==> config.mk <==
export PLATFORM = asap7
export DESIGN_NAME = id_stage_pipelined
export DESIGN_NICKNAME = d
export VERILOG_FILES = /design/src/rtl/id_pkg.sv /design/src/rtl/id_regfile.sv /design/src/rtl/id_stage_pipelined.sv
export SDC_FILE = /design/constraint.sdc
export NUM_CORES = 2
export LEC_CHECK = 0
export BUFFER_PORTS_ARGS = -buffer_cell BUFx2_ASAP7_75t_R
export CAP_MARGIN = 20
export CORE_ASPECT_RATIO = 1.75
export CORE_UTILIZATION = 50
export CORNER = TC
export CTS_BUF_LIST = BUFx8_ASAP7_75t_R
export DETAILED_ROUTE_END_ITERATION = 10
export GPL_TIMING_DRIVEN = 0
export PLACE_DENSITY = 0.81
export REMOVE_ABC_BUFFERS = 1
export SLEW_MARGIN = 20
export SYNTH_ARGS = -nofsm -noshare
export SYNTH_HDL_FRONTEND = slang
export SYNTH_SLANG_ARGS = --single-unit
==> constraint.sdc <==
# times in ps, capacitances in fF
create_clock -name clk -period 1125 [get_ports clk]
set_clock_uncertainty 5 [all_clocks]
set_input_delay 168.75 -clock clk [delete_from_list [all_inputs] [get_ports clk]]
set_output_delay 168.75 -clock clk [all_outputs]
set_load 5 [all_outputs]
==> src/rtl/id_pkg.sv <==
// Shared decode definitions for the ID stage: opcodes, ALU classes,
// hazard sequencer states and the control bundle carried into EX.
package id_pkg;

   localparam logic [5:0] OP_R    = 6'b000000;
   localparam logic [5:0] OP_LW   = 6'b100011;
   localparam logic [5:0] OP_SW   = 6'b101011;
   localparam logic [5:0] OP_ADDI = 6'b001000;
   localparam logic [5:0] OP_BEQ  = 6'b000100;
   localparam logic [5:0] OP_BNE  = 6'b000101;
   localparam logic [5:0] OP_J    = 6'b000010;

   typedef enum logic [1:0] {
      ALU_ADD = 2'b00,
      ALU_BR  = 2'b01,
      ALU_R   = 2'b10
   } alu_op_e;

   typedef enum logic {
      ST_RUN   = 1'b0,
      ST_STALL = 1'b1
   } state_e;

   typedef struct packed {
      logic    reg_write;
      logic    mem_to_reg;
      logic    mem_read;
      logic    mem_write;
      logic    alu_src;
      alu_op_e alu_op;
   } ex_ctrl_t;

   typedef struct packed {
      ex_ctrl_t ex;
      logic     is_beq;
      logic     is_bne;
      logic     is_j;
      logic     use_rs;
      logic     use_rt;
      logic     dest_rd;
      logic     dest_rt;
   } dec_t;

   // Unknown opcodes fall through with every field cleared, i.e. a NOP.
   function automatic dec_t decode(input logic [5:0] op);
      dec_t d;
      d = '0;
      case (op)
         OP_R: begin
            d.ex.reg_write = 1'b1;
            d.ex.alu_op    = ALU_R;
            d.use_rs       = 1'b1;
            d.use_rt       = 1'b1;
            d.dest_rd      = 1'b1;
         end
         OP_LW: begin
            d.ex.reg_write  = 1'b1;
            d.ex.mem_to_reg = 1'b1;
            d.ex.mem_read   = 1'b1;
            d.ex.alu_src    = 1'b1;
            d.ex.alu_op     = ALU_ADD;
            d.use_rs        = 1'b1;
            d.dest_rt       = 1'b1;
         end
         OP_SW: begin
            d.ex.mem_write = 1'b1;
            d.ex.alu_src   = 1'b1;
            d.ex.alu_op    = ALU_ADD;
            d.use_rs       = 1'b1;
            d.use_rt       = 1'b1;
         end
         OP_ADDI: begin
            d.ex.reg_write = 1'b1;
            d.ex.alu_src   = 1'b1;
            d.ex.alu_op    = ALU_ADD;
            d.use_rs       = 1'b1;
            d.dest_rt      = 1'b1;
         end
         OP_BEQ: begin
            d.ex.alu_op = ALU_BR;
            d.is_beq    = 1'b1;
            d.use_rs    = 1'b1;
            d.use_rt    = 1'b1;
         end
         OP_BNE: begin
            d.ex.alu_op = ALU_BR;
            d.is_bne    = 1'b1;
            d.use_rs    = 1'b1;
            d.use_rt    = 1'b1;
         end
         OP_J:    d.is_j = 1'b1;
         default: d = '0;
      endcase
      return d;
   endfunction

endpackage

==> src/rtl/id_regfile.sv <==
// Register file with two combinational read ports; a same-cycle write to a
// matching non-zero index is bypassed onto the read data. Index 0 reads zero.
module id_regfile #(
   parameter int DATA_WIDTH     = 32,
   parameter int REG_ADDR_WIDTH = 5,
   parameter int NUM_REGS       = 32
) (
   input  logic                      clk,
   input  logic                      reset,
   input  logic                      we,
   input  logic [REG_ADDR_WIDTH-1:0] waddr,
   input  logic [DATA_WIDTH-1:0]     wdata,
   input  logic [REG_ADDR_WIDTH-1:0] raddr1,
   input  logic [REG_ADDR_WIDTH-1:0] raddr2,
   output logic [DATA_WIDTH-1:0]     rdata1,
   output logic [DATA_WIDTH-1:0]     rdata2
);

   logic [DATA_WIDTH-1:0]               regs [NUM_REGS];
   logic [1:0][REG_ADDR_WIDTH-1:0]      raddr;
   logic [1:0][DATA_WIDTH-1:0]          rdata;

   always_ff @(posedge clk) begin
      if (reset) begin
         for (int i = 0; i < NUM_REGS; i++) regs[i] <= '0;
      end else if (we && waddr != '0) begin
         regs[waddr] <= wdata;
      end
   end

   assign raddr[0] = raddr1;
   assign raddr[1] = raddr2;

   for (genvar p = 0; p < 2; p++) begin : g_rd
      assign rdata[p] = (raddr[p] == '0)               ? '0    :
                        (we && waddr == raddr[p])      ? wdata :
                                                         regs[raddr[p]];
   end

   assign rdata1 = rdata[0];
   assign rdata2 = rdata[1];

endmodule

==> src/rtl/id_stage_pipelined.sv <==
// Decode stage: register file, main decoder, in-ID branch/jump resolution
// with EX/MEM forwarding, load-use/branch hazard sequencer and ID/EX register.
module id_stage_pipelined
   import id_pkg::*;
#(
   parameter int PC_WIDTH       = 10,
   parameter int DATA_WIDTH     = 32,
   parameter int REG_ADDR_WIDTH = 5,
   parameter int NUM_REGS       = 32
) (
   input  logic                      clk,
   input  logic                      reset,
   input  logic                      if_id_valid,
   input  logic [PC_WIDTH-1:0]       pc_plus4,
   input  logic [31:0]               instr,
   input  logic                      mem_wb_reg_write,
   input  logic [REG_ADDR_WIDTH-1:0] mem_wb_write_reg_addr,
   input  logic [DATA_WIDTH-1:0]     mem_wb_write_back_data,
   input  logic                      ex_mem_reg_write,
   input  logic                      ex_mem_mem_read,
   input  logic [REG_ADDR_WIDTH-1:0] ex_mem_write_reg_addr,
   input  logic [DATA_WIDTH-1:0]     ex_mem_alu_result,
   input  logic                      ex_hold,
   input  logic                      kill,
   output logic                      stall_if,
   output logic                      flush_if,
   output logic                      branch_taken,
   output logic                      jump,
   output logic [PC_WIDTH-1:0]       branch_address,
   output logic [PC_WIDTH-1:0]       jump_address,
   output logic                      id_ex_valid,
   output logic                      id_ex_mem_to_reg,
   output logic                      id_ex_mem_read,
   output logic                      id_ex_mem_write,
   output logic                      id_ex_alu_src,
   output logic                      id_ex_reg_write,
   output logic [1:0]                id_ex_alu_op,
   output logic [DATA_WIDTH-1:0]     id_ex_reg1,
   output logic [DATA_WIDTH-1:0]     id_ex_reg2,
   output logic [DATA_WIDTH-1:0]     id_ex_imm,
   output logic [REG_ADDR_WIDTH-1:0] id_ex_rs,
   output logic [REG_ADDR_WIDTH-1:0] id_ex_rt,
   output logic [REG_ADDR_WIDTH-1:0] id_ex_dest
);

   typedef struct packed {
      logic                      valid;
      ex_ctrl_t                  ctrl;
      logic [DATA_WIDTH-1:0]     reg1;
      logic [DATA_WIDTH-1:0]     reg2;
      logic [DATA_WIDTH-1:0]     imm;
      logic [REG_ADDR_WIDTH-1:0] rs;
      logic [REG_ADDR_WIDTH-1:0] rt;
      logic [REG_ADDR_WIDTH-1:0] dest;
   } id_ex_t;

   logic [5:0]                opcode;
   logic [REG_ADDR_WIDTH-1:0] rs, rt, rd, dest;
   logic [DATA_WIDTH-1:0]     imm, rf_rs, rf_rt, op_a, op_b;
   dec_t                      dec;
   logic                      active, is_branch, eq, go;
   logic                      h1, h2, h3, hazard, bubble;
   state_e                    state, state_nx;
   id_ex_t                    id_ex, id_ex_nx;

   assign opcode = instr[31:26];
   assign rs     = REG_ADDR_WIDTH'(instr[25:21]);
   assign rt     = REG_ADDR_WIDTH'(instr[20:16]);
   assign rd     = REG_ADDR_WIDTH'(instr[15:11]);
   assign imm    = {{(DATA_WIDTH-16){instr[15]}}, instr[15:0]};
   assign dec    = decode(opcode);
   assign dest   = dec.dest_rd ? rd : (dec.dest_rt ? rt : '0);

   id_regfile #(
      .DATA_WIDTH     (DATA_WIDTH),
      .REG_ADDR_WIDTH (REG_ADDR_WIDTH),
      .NUM_REGS       (NUM_REGS)
   ) u_regfile (
      .clk    (clk),
      .reset  (reset),
      .we     (mem_wb_reg_write),
      .waddr  (mem_wb_write_reg_addr),
      .wdata  (mem_wb_write_back_data),
      .raddr1 (rs),
      .raddr2 (rt),
      .rdata1 (rf_rs),
      .rdata2 (rf_rt)
   );

   // EX/MEM ALU results beat the MEM/WB bypass already folded into rf_*.
   // Loads in EX/MEM are not forwardable here; H3 stalls them out instead.
   always_comb begin
      op_a = rf_rs;
      op_b = rf_rt;
      if (ex_mem_reg_write && !ex_mem_mem_read && ex_mem_write_reg_addr != '0) begin
         if (ex_mem_write_reg_addr == rs) op_a = ex_mem_alu_result;
         if (ex_mem_write_reg_addr == rt) op_b = ex_mem_alu_result;
      end
   end

   assign eq        = (op_a == op_b);
   assign active    = if_id_valid & ~kill;
   assign is_branch = dec.is_beq | dec.is_bne;

   assign h1 = id_ex.ctrl.mem_read & (id_ex.dest != '0) &
               ((dec.use_rs & (id_ex.dest == rs)) | (dec.use_rt & (id_ex.dest == rt)));
   assign h2 = is_branch & id_ex.ctrl.reg_write & (id_ex.dest != '0) &
               ((id_ex.dest == rs) | (id_ex.dest == rt));
   assign h3 = is_branch & ex_mem_mem_read & (ex_mem_write_reg_addr != '0) &
               ((ex_mem_write_reg_addr == rs) | (ex_mem_write_reg_addr == rt));
   assign hazard = active & (h1 | h2 | h3);

   always_ff @(posedge clk) begin
      if (reset) state <= ST_RUN;
      else       state <= state_nx;
   end

   // Stall is raised in the same cycle the hazard is seen so the dependent
   // instruction never leaves ID; the state records that a stall is in progress.
   always_comb begin
      state_nx = state;
      stall_if = 1'b0;
      if (reset) begin
         state_nx = ST_RUN;
      end else if (ex_hold) begin
         stall_if = 1'b1;
      end else begin
         case (state)
            ST_RUN: begin
               if (hazard) begin
                  state_nx = ST_STALL;
                  stall_if = 1'b1;
               end
            end
            ST_STALL: begin
               if (hazard) stall_if = 1'b1;
               else        state_nx = ST_RUN;
            end
            default: state_nx = ST_RUN;
         endcase
      end
   end

   assign go             = ~reset & active & ~stall_if;
   assign branch_taken   = go & ((dec.is_beq & eq) | (dec.is_bne & ~eq));
   assign jump           = go & dec.is_j;
   assign flush_if       = branch_taken | jump;
   assign branch_address = pc_plus4 + {imm[PC_WIDTH-3:0], 2'b00};
   assign jump_address   = {instr[PC_WIDTH-3:0], 2'b00};

   assign bubble = ~active | hazard;

   always_comb begin
      id_ex_nx.valid = 1'b1;
      id_ex_nx.ctrl  = dec.ex;
      id_ex_nx.reg1  = rf_rs;
      id_ex_nx.reg2  = rf_rt;
      id_ex_nx.imm   = imm;
      id_ex_nx.rs    = rs;
      id_ex_nx.rt    = rt;
      id_ex_nx.dest  = dest;
      if (bubble) begin
         id_ex_nx.valid = 1'b0;
         id_ex_nx.ctrl  = '0;
      end
   end

   always_ff @(posedge clk) begin
      if (reset)         id_ex <= '0;
      else if (!ex_hold) id_ex <= id_ex_nx;
   end

   assign id_ex_valid      = id_ex.valid;
   assign id_ex_mem_to_reg = id_ex.ctrl.mem_to_reg;
   assign id_ex_mem_read   = id_ex.ctrl.mem_read;
   assign id_ex_mem_write  = id_ex.ctrl.mem_write;
   assign id_ex_alu_src    = id_ex.ctrl.alu_src;
   assign id_ex_reg_write  = id_ex.ctrl.reg_write;
   assign id_ex_alu_op     = id_ex.ctrl.alu_op;
   assign id_ex_reg1       = id_ex.reg1;
   assign id_ex_reg2       = id_ex.reg2;
   assign id_ex_imm        = id_ex.imm;
   assign id_ex_rs         = id_ex.rs;
   assign id_ex_rt         = id_ex.rt;
   assign id_ex_dest       = id_ex.dest;

endmodule

==> impl_metrics.csv <==
group,metric,value,unit
clock_network,clk_transition_reported_paths,15,ps
route,totalWireLength,32.1,mm
power_and_ir_drop,pwr_density_cell,2450,nW/um^2
setup_path,worstPathRequired,951,ps
die,ios,267,
sta,worst_slew_margin_rel,0.136,
sta,worst_pin_slew,276,ps
synth,ys_seq_area_frac,0.320,
layout,largest_register_ffs,992,
sta,clock.fmax,845,MHz
sta,maxSlewViolCount,0,
route,m4_length,5.94,mm
global_route,global_route.overflow_total,0,
route,drtPass1Iterations,6,
synth,ys.flop_type,"DFFHQNx1",
clock_network,cts-root-buf,"BUFx8",
synth,syn_inst,8120,
layout,postLayoutCellArea,1080,um^2
placed_design,count_of_buffers_inserted_at_the_top_level_ports,260,
global_route,grt_util_all_layers,0.164,
die,chip_height,61.1,um
synth,synthArstFlopShare,0,
layout,syn_to_final_growth,8.30,%
global_route,global_route_wire_length_before_repair,43.8,mm
sta,timing.final.setup_violations,2,
global_route,vias_in_the_first_global_route,71500,
placed_design,hpwl,21.3,mm
placed_design,dp_cells,8363,
setup_path,setup.worst_path.start_class,"input port",
layout,top_register,"u_regfile.regs",
die,die_area,2180,um^2
layout,final_util,0.545,
power_and_ir_drop,finalPower,2.64,mW
layout,most-common-layout-cells,"OA21x2 (1179), DFFHQNx1 (1094), OAI21x1 (840)",
clock_network,number_of_buffers_between_clock_root_and_the_deepest_sink,3,
setup_path,path_max_fanout,76,
sta,period_share,1.05,
synth,post_synth.cell_area_avg,0.123,um^2
setup_path,crit_arrival,1010,ps
run_status,violations_in_the_final_reports,"negative setup slack",
route,drt-m2-wl,8.22,mm
sta,clock_period_minus_worst_slack,1184,ps
sta,layout_setup_ws,-58.7,ps
min_path,worstHoldPathType,"reg -> reg",
layout,total_number_of_nets_in_the_final_design,8113,
die,core_region_area,1980,um^2
route,dr.first_iter.drc_count,2331,
route,drc,0,
route,wl_m3,15.8,mm
clock_network,cts_tree,"built",
synth,synth-seq-cells,1094,
run,maxCapViolCount,0,
layout,layout.cells.most_common,"OA21x2",
synth,synth-warning-count,1,
power_and_ir_drop,power.ir.vdd_worst,1.52,mV
die,num_rows,218,
placed_design,place_worst_setup_slack,-61.5,ps
sta,final.hold.worst_slack,61.4,ps
sta,setup_tns,-116,ps
sta,final_hold_viol_count,0,
route,avgRoutedWirePerCell,3.73,um
layout,antenna_cells,0,
route,antenna_left,0,
clock_network,cts_buffers,115,
route,post_drt_via_cell_ratio,9.63,
setup_path,path_class,"in -> out",
layout,post_route_cells_drive_above_1_share,0.417,
route,route.vias.total,83000,
clock_network,cts.sink_count,1094,
die,fp.dieW,35.8,um
placed_design,placement.cell_area,1040,um^2
clock_network,cts-htree-levels,3,
setup_path,critical_path.endpoint_type,"primary output",
synth,yosysUniqueCellTypes,50,
power_and_ir_drop,cellLeakagePower,1140,nW
layout,layout.cells.non_filler,8618,
placed_design,finalWeightedCongestion,0.574,
global_route,grt_max_degree,87,
clock_network,clkLatencyLatePin,109,ps
synth,mappedNetlistArea,998,um^2
run_status,run_status,"finished, violations left",
die,start_util,0.503,
-- per-layer routing --
metal  up-vias  GRT usage  part of all wire
M3        8877      0.344              0.49
M2       44200      0.327              0.26
M6          19   0.000283            0.0017
M7           -    0.00245            0.0019
M4        1478     0.0591              0.18
M1       28400          -                 -
M5          64     0.0676             0.065
-- path summary, 6_finish.rpt --
path | start | end | slack [ps] | depth (start not counted)
max | instr[16] | branch_taken | -59 | 19
min | u_regfile.regs[19][20] | u_regfile.regs[19][20] | 61 | 2
max reg2reg | u_regfile.regs[11][31] | id_ex_reg2[31] | 791 | 9
min reg2reg | u_regfile.regs[19][20] | u_regfile.regs[19][20] | 61 | 2
-- timing repair --
item / in CTS / in global routing
pin swaps: 1 / 12
setup buffers: 0 / 16
hold buffers: 0 / 0
gates cloned: 4 / 25
endpoints found under the setup margin: 2 / 2
resized for setup: 9 / 28
hold endpoints to repair: 0 / 0
-- power by group --
part / total, mW / switching [mW] / leakage [nW] / internal, mW
logic: 0.545 / 0.296 / 859 / 0.248
registers: 1.20 / 0.0153 / 240 / 1.18
clock network: 0.899 / 0.419 / 39.2 / 0.480
total: 2.64 / 0.730 / 1140 / 1.91
-- area by class of cell --
type / instances / area [um^2]
Clock inverter: 48 / 2.26
Tie cell: 2 / 0.0875
Tap cell: 546 / 15.9
Timing Repair Buffer: 678 / 107
Inverter: 712 / 32.4
Timing Repair inverter: 2 / 0.233
Clock buffer: 158 / 27.6
Fill cell: 8889 / 903
Sequential cell: 1094 / 319
Multi-Input combinational cell: 5378 / 576
-- critical path, stage by stage --
cell and delay, ps:
BUFx8 19, BUFx24 26, BUFx24 66, INVx8 18, BUFx24 45, BUFx24 34, OA211x2 85, OA33x2 43
OA211x2 42, OA31x2 35, XNOR2x2 34, AO32x1 24, OA21x2 24, AND5x2 45, AND4x2 50, AND5x2 40
XNOR2x1 26, NOR2x1 13, BUFx3 25
-- synthesized netlist by cell type (16+ instances only) --
cell type     n  area share
OA211x2     793       0.093
OR4x1        55      0.0056
OA33x2       33      0.0048
BUFx2       811       0.059
AOI221x1     18      0.0037
AND3x1       98      0.0086
XNOR2x2      67       0.011
OA21x2     1179        0.12
AOI21x1      16      0.0019
OA31x2       50       0.011
BUFx3        94      0.0082
NOR2x1      105      0.0092
AO32x1      173       0.020
AO221x1     131       0.019
NAND2x1     779       0.068
INVx1       709       0.031
OR2x2       104      0.0091
DFFHQNx1   1094        0.32
OAI21x1     840       0.098
AND2x2      235       0.021
OR3x1       195       0.017
AO21x1      361       0.032
AOI211x1     46      0.0081
AND4x1       21      0.0021
-- kinds of logic (layout without fill, tap and decap cells) --
group / Yosys count / count (layout) / share of synthesized area
buf+inv: 1649 / 1598 / 0.104
simple gates: 1615 / 1617 / 0.144
flops: 1094 / 1094 / 0.320
xor+xnor: 80 / 80 / 0.0129
other cells: 1 / 2 / 0.0000438
fa+ha+maj: 6 / 6 / 0.00123
compound gates: 3675 / 3675 / 0.418
No activity file was read; power rests on OpenSTA's default activity.
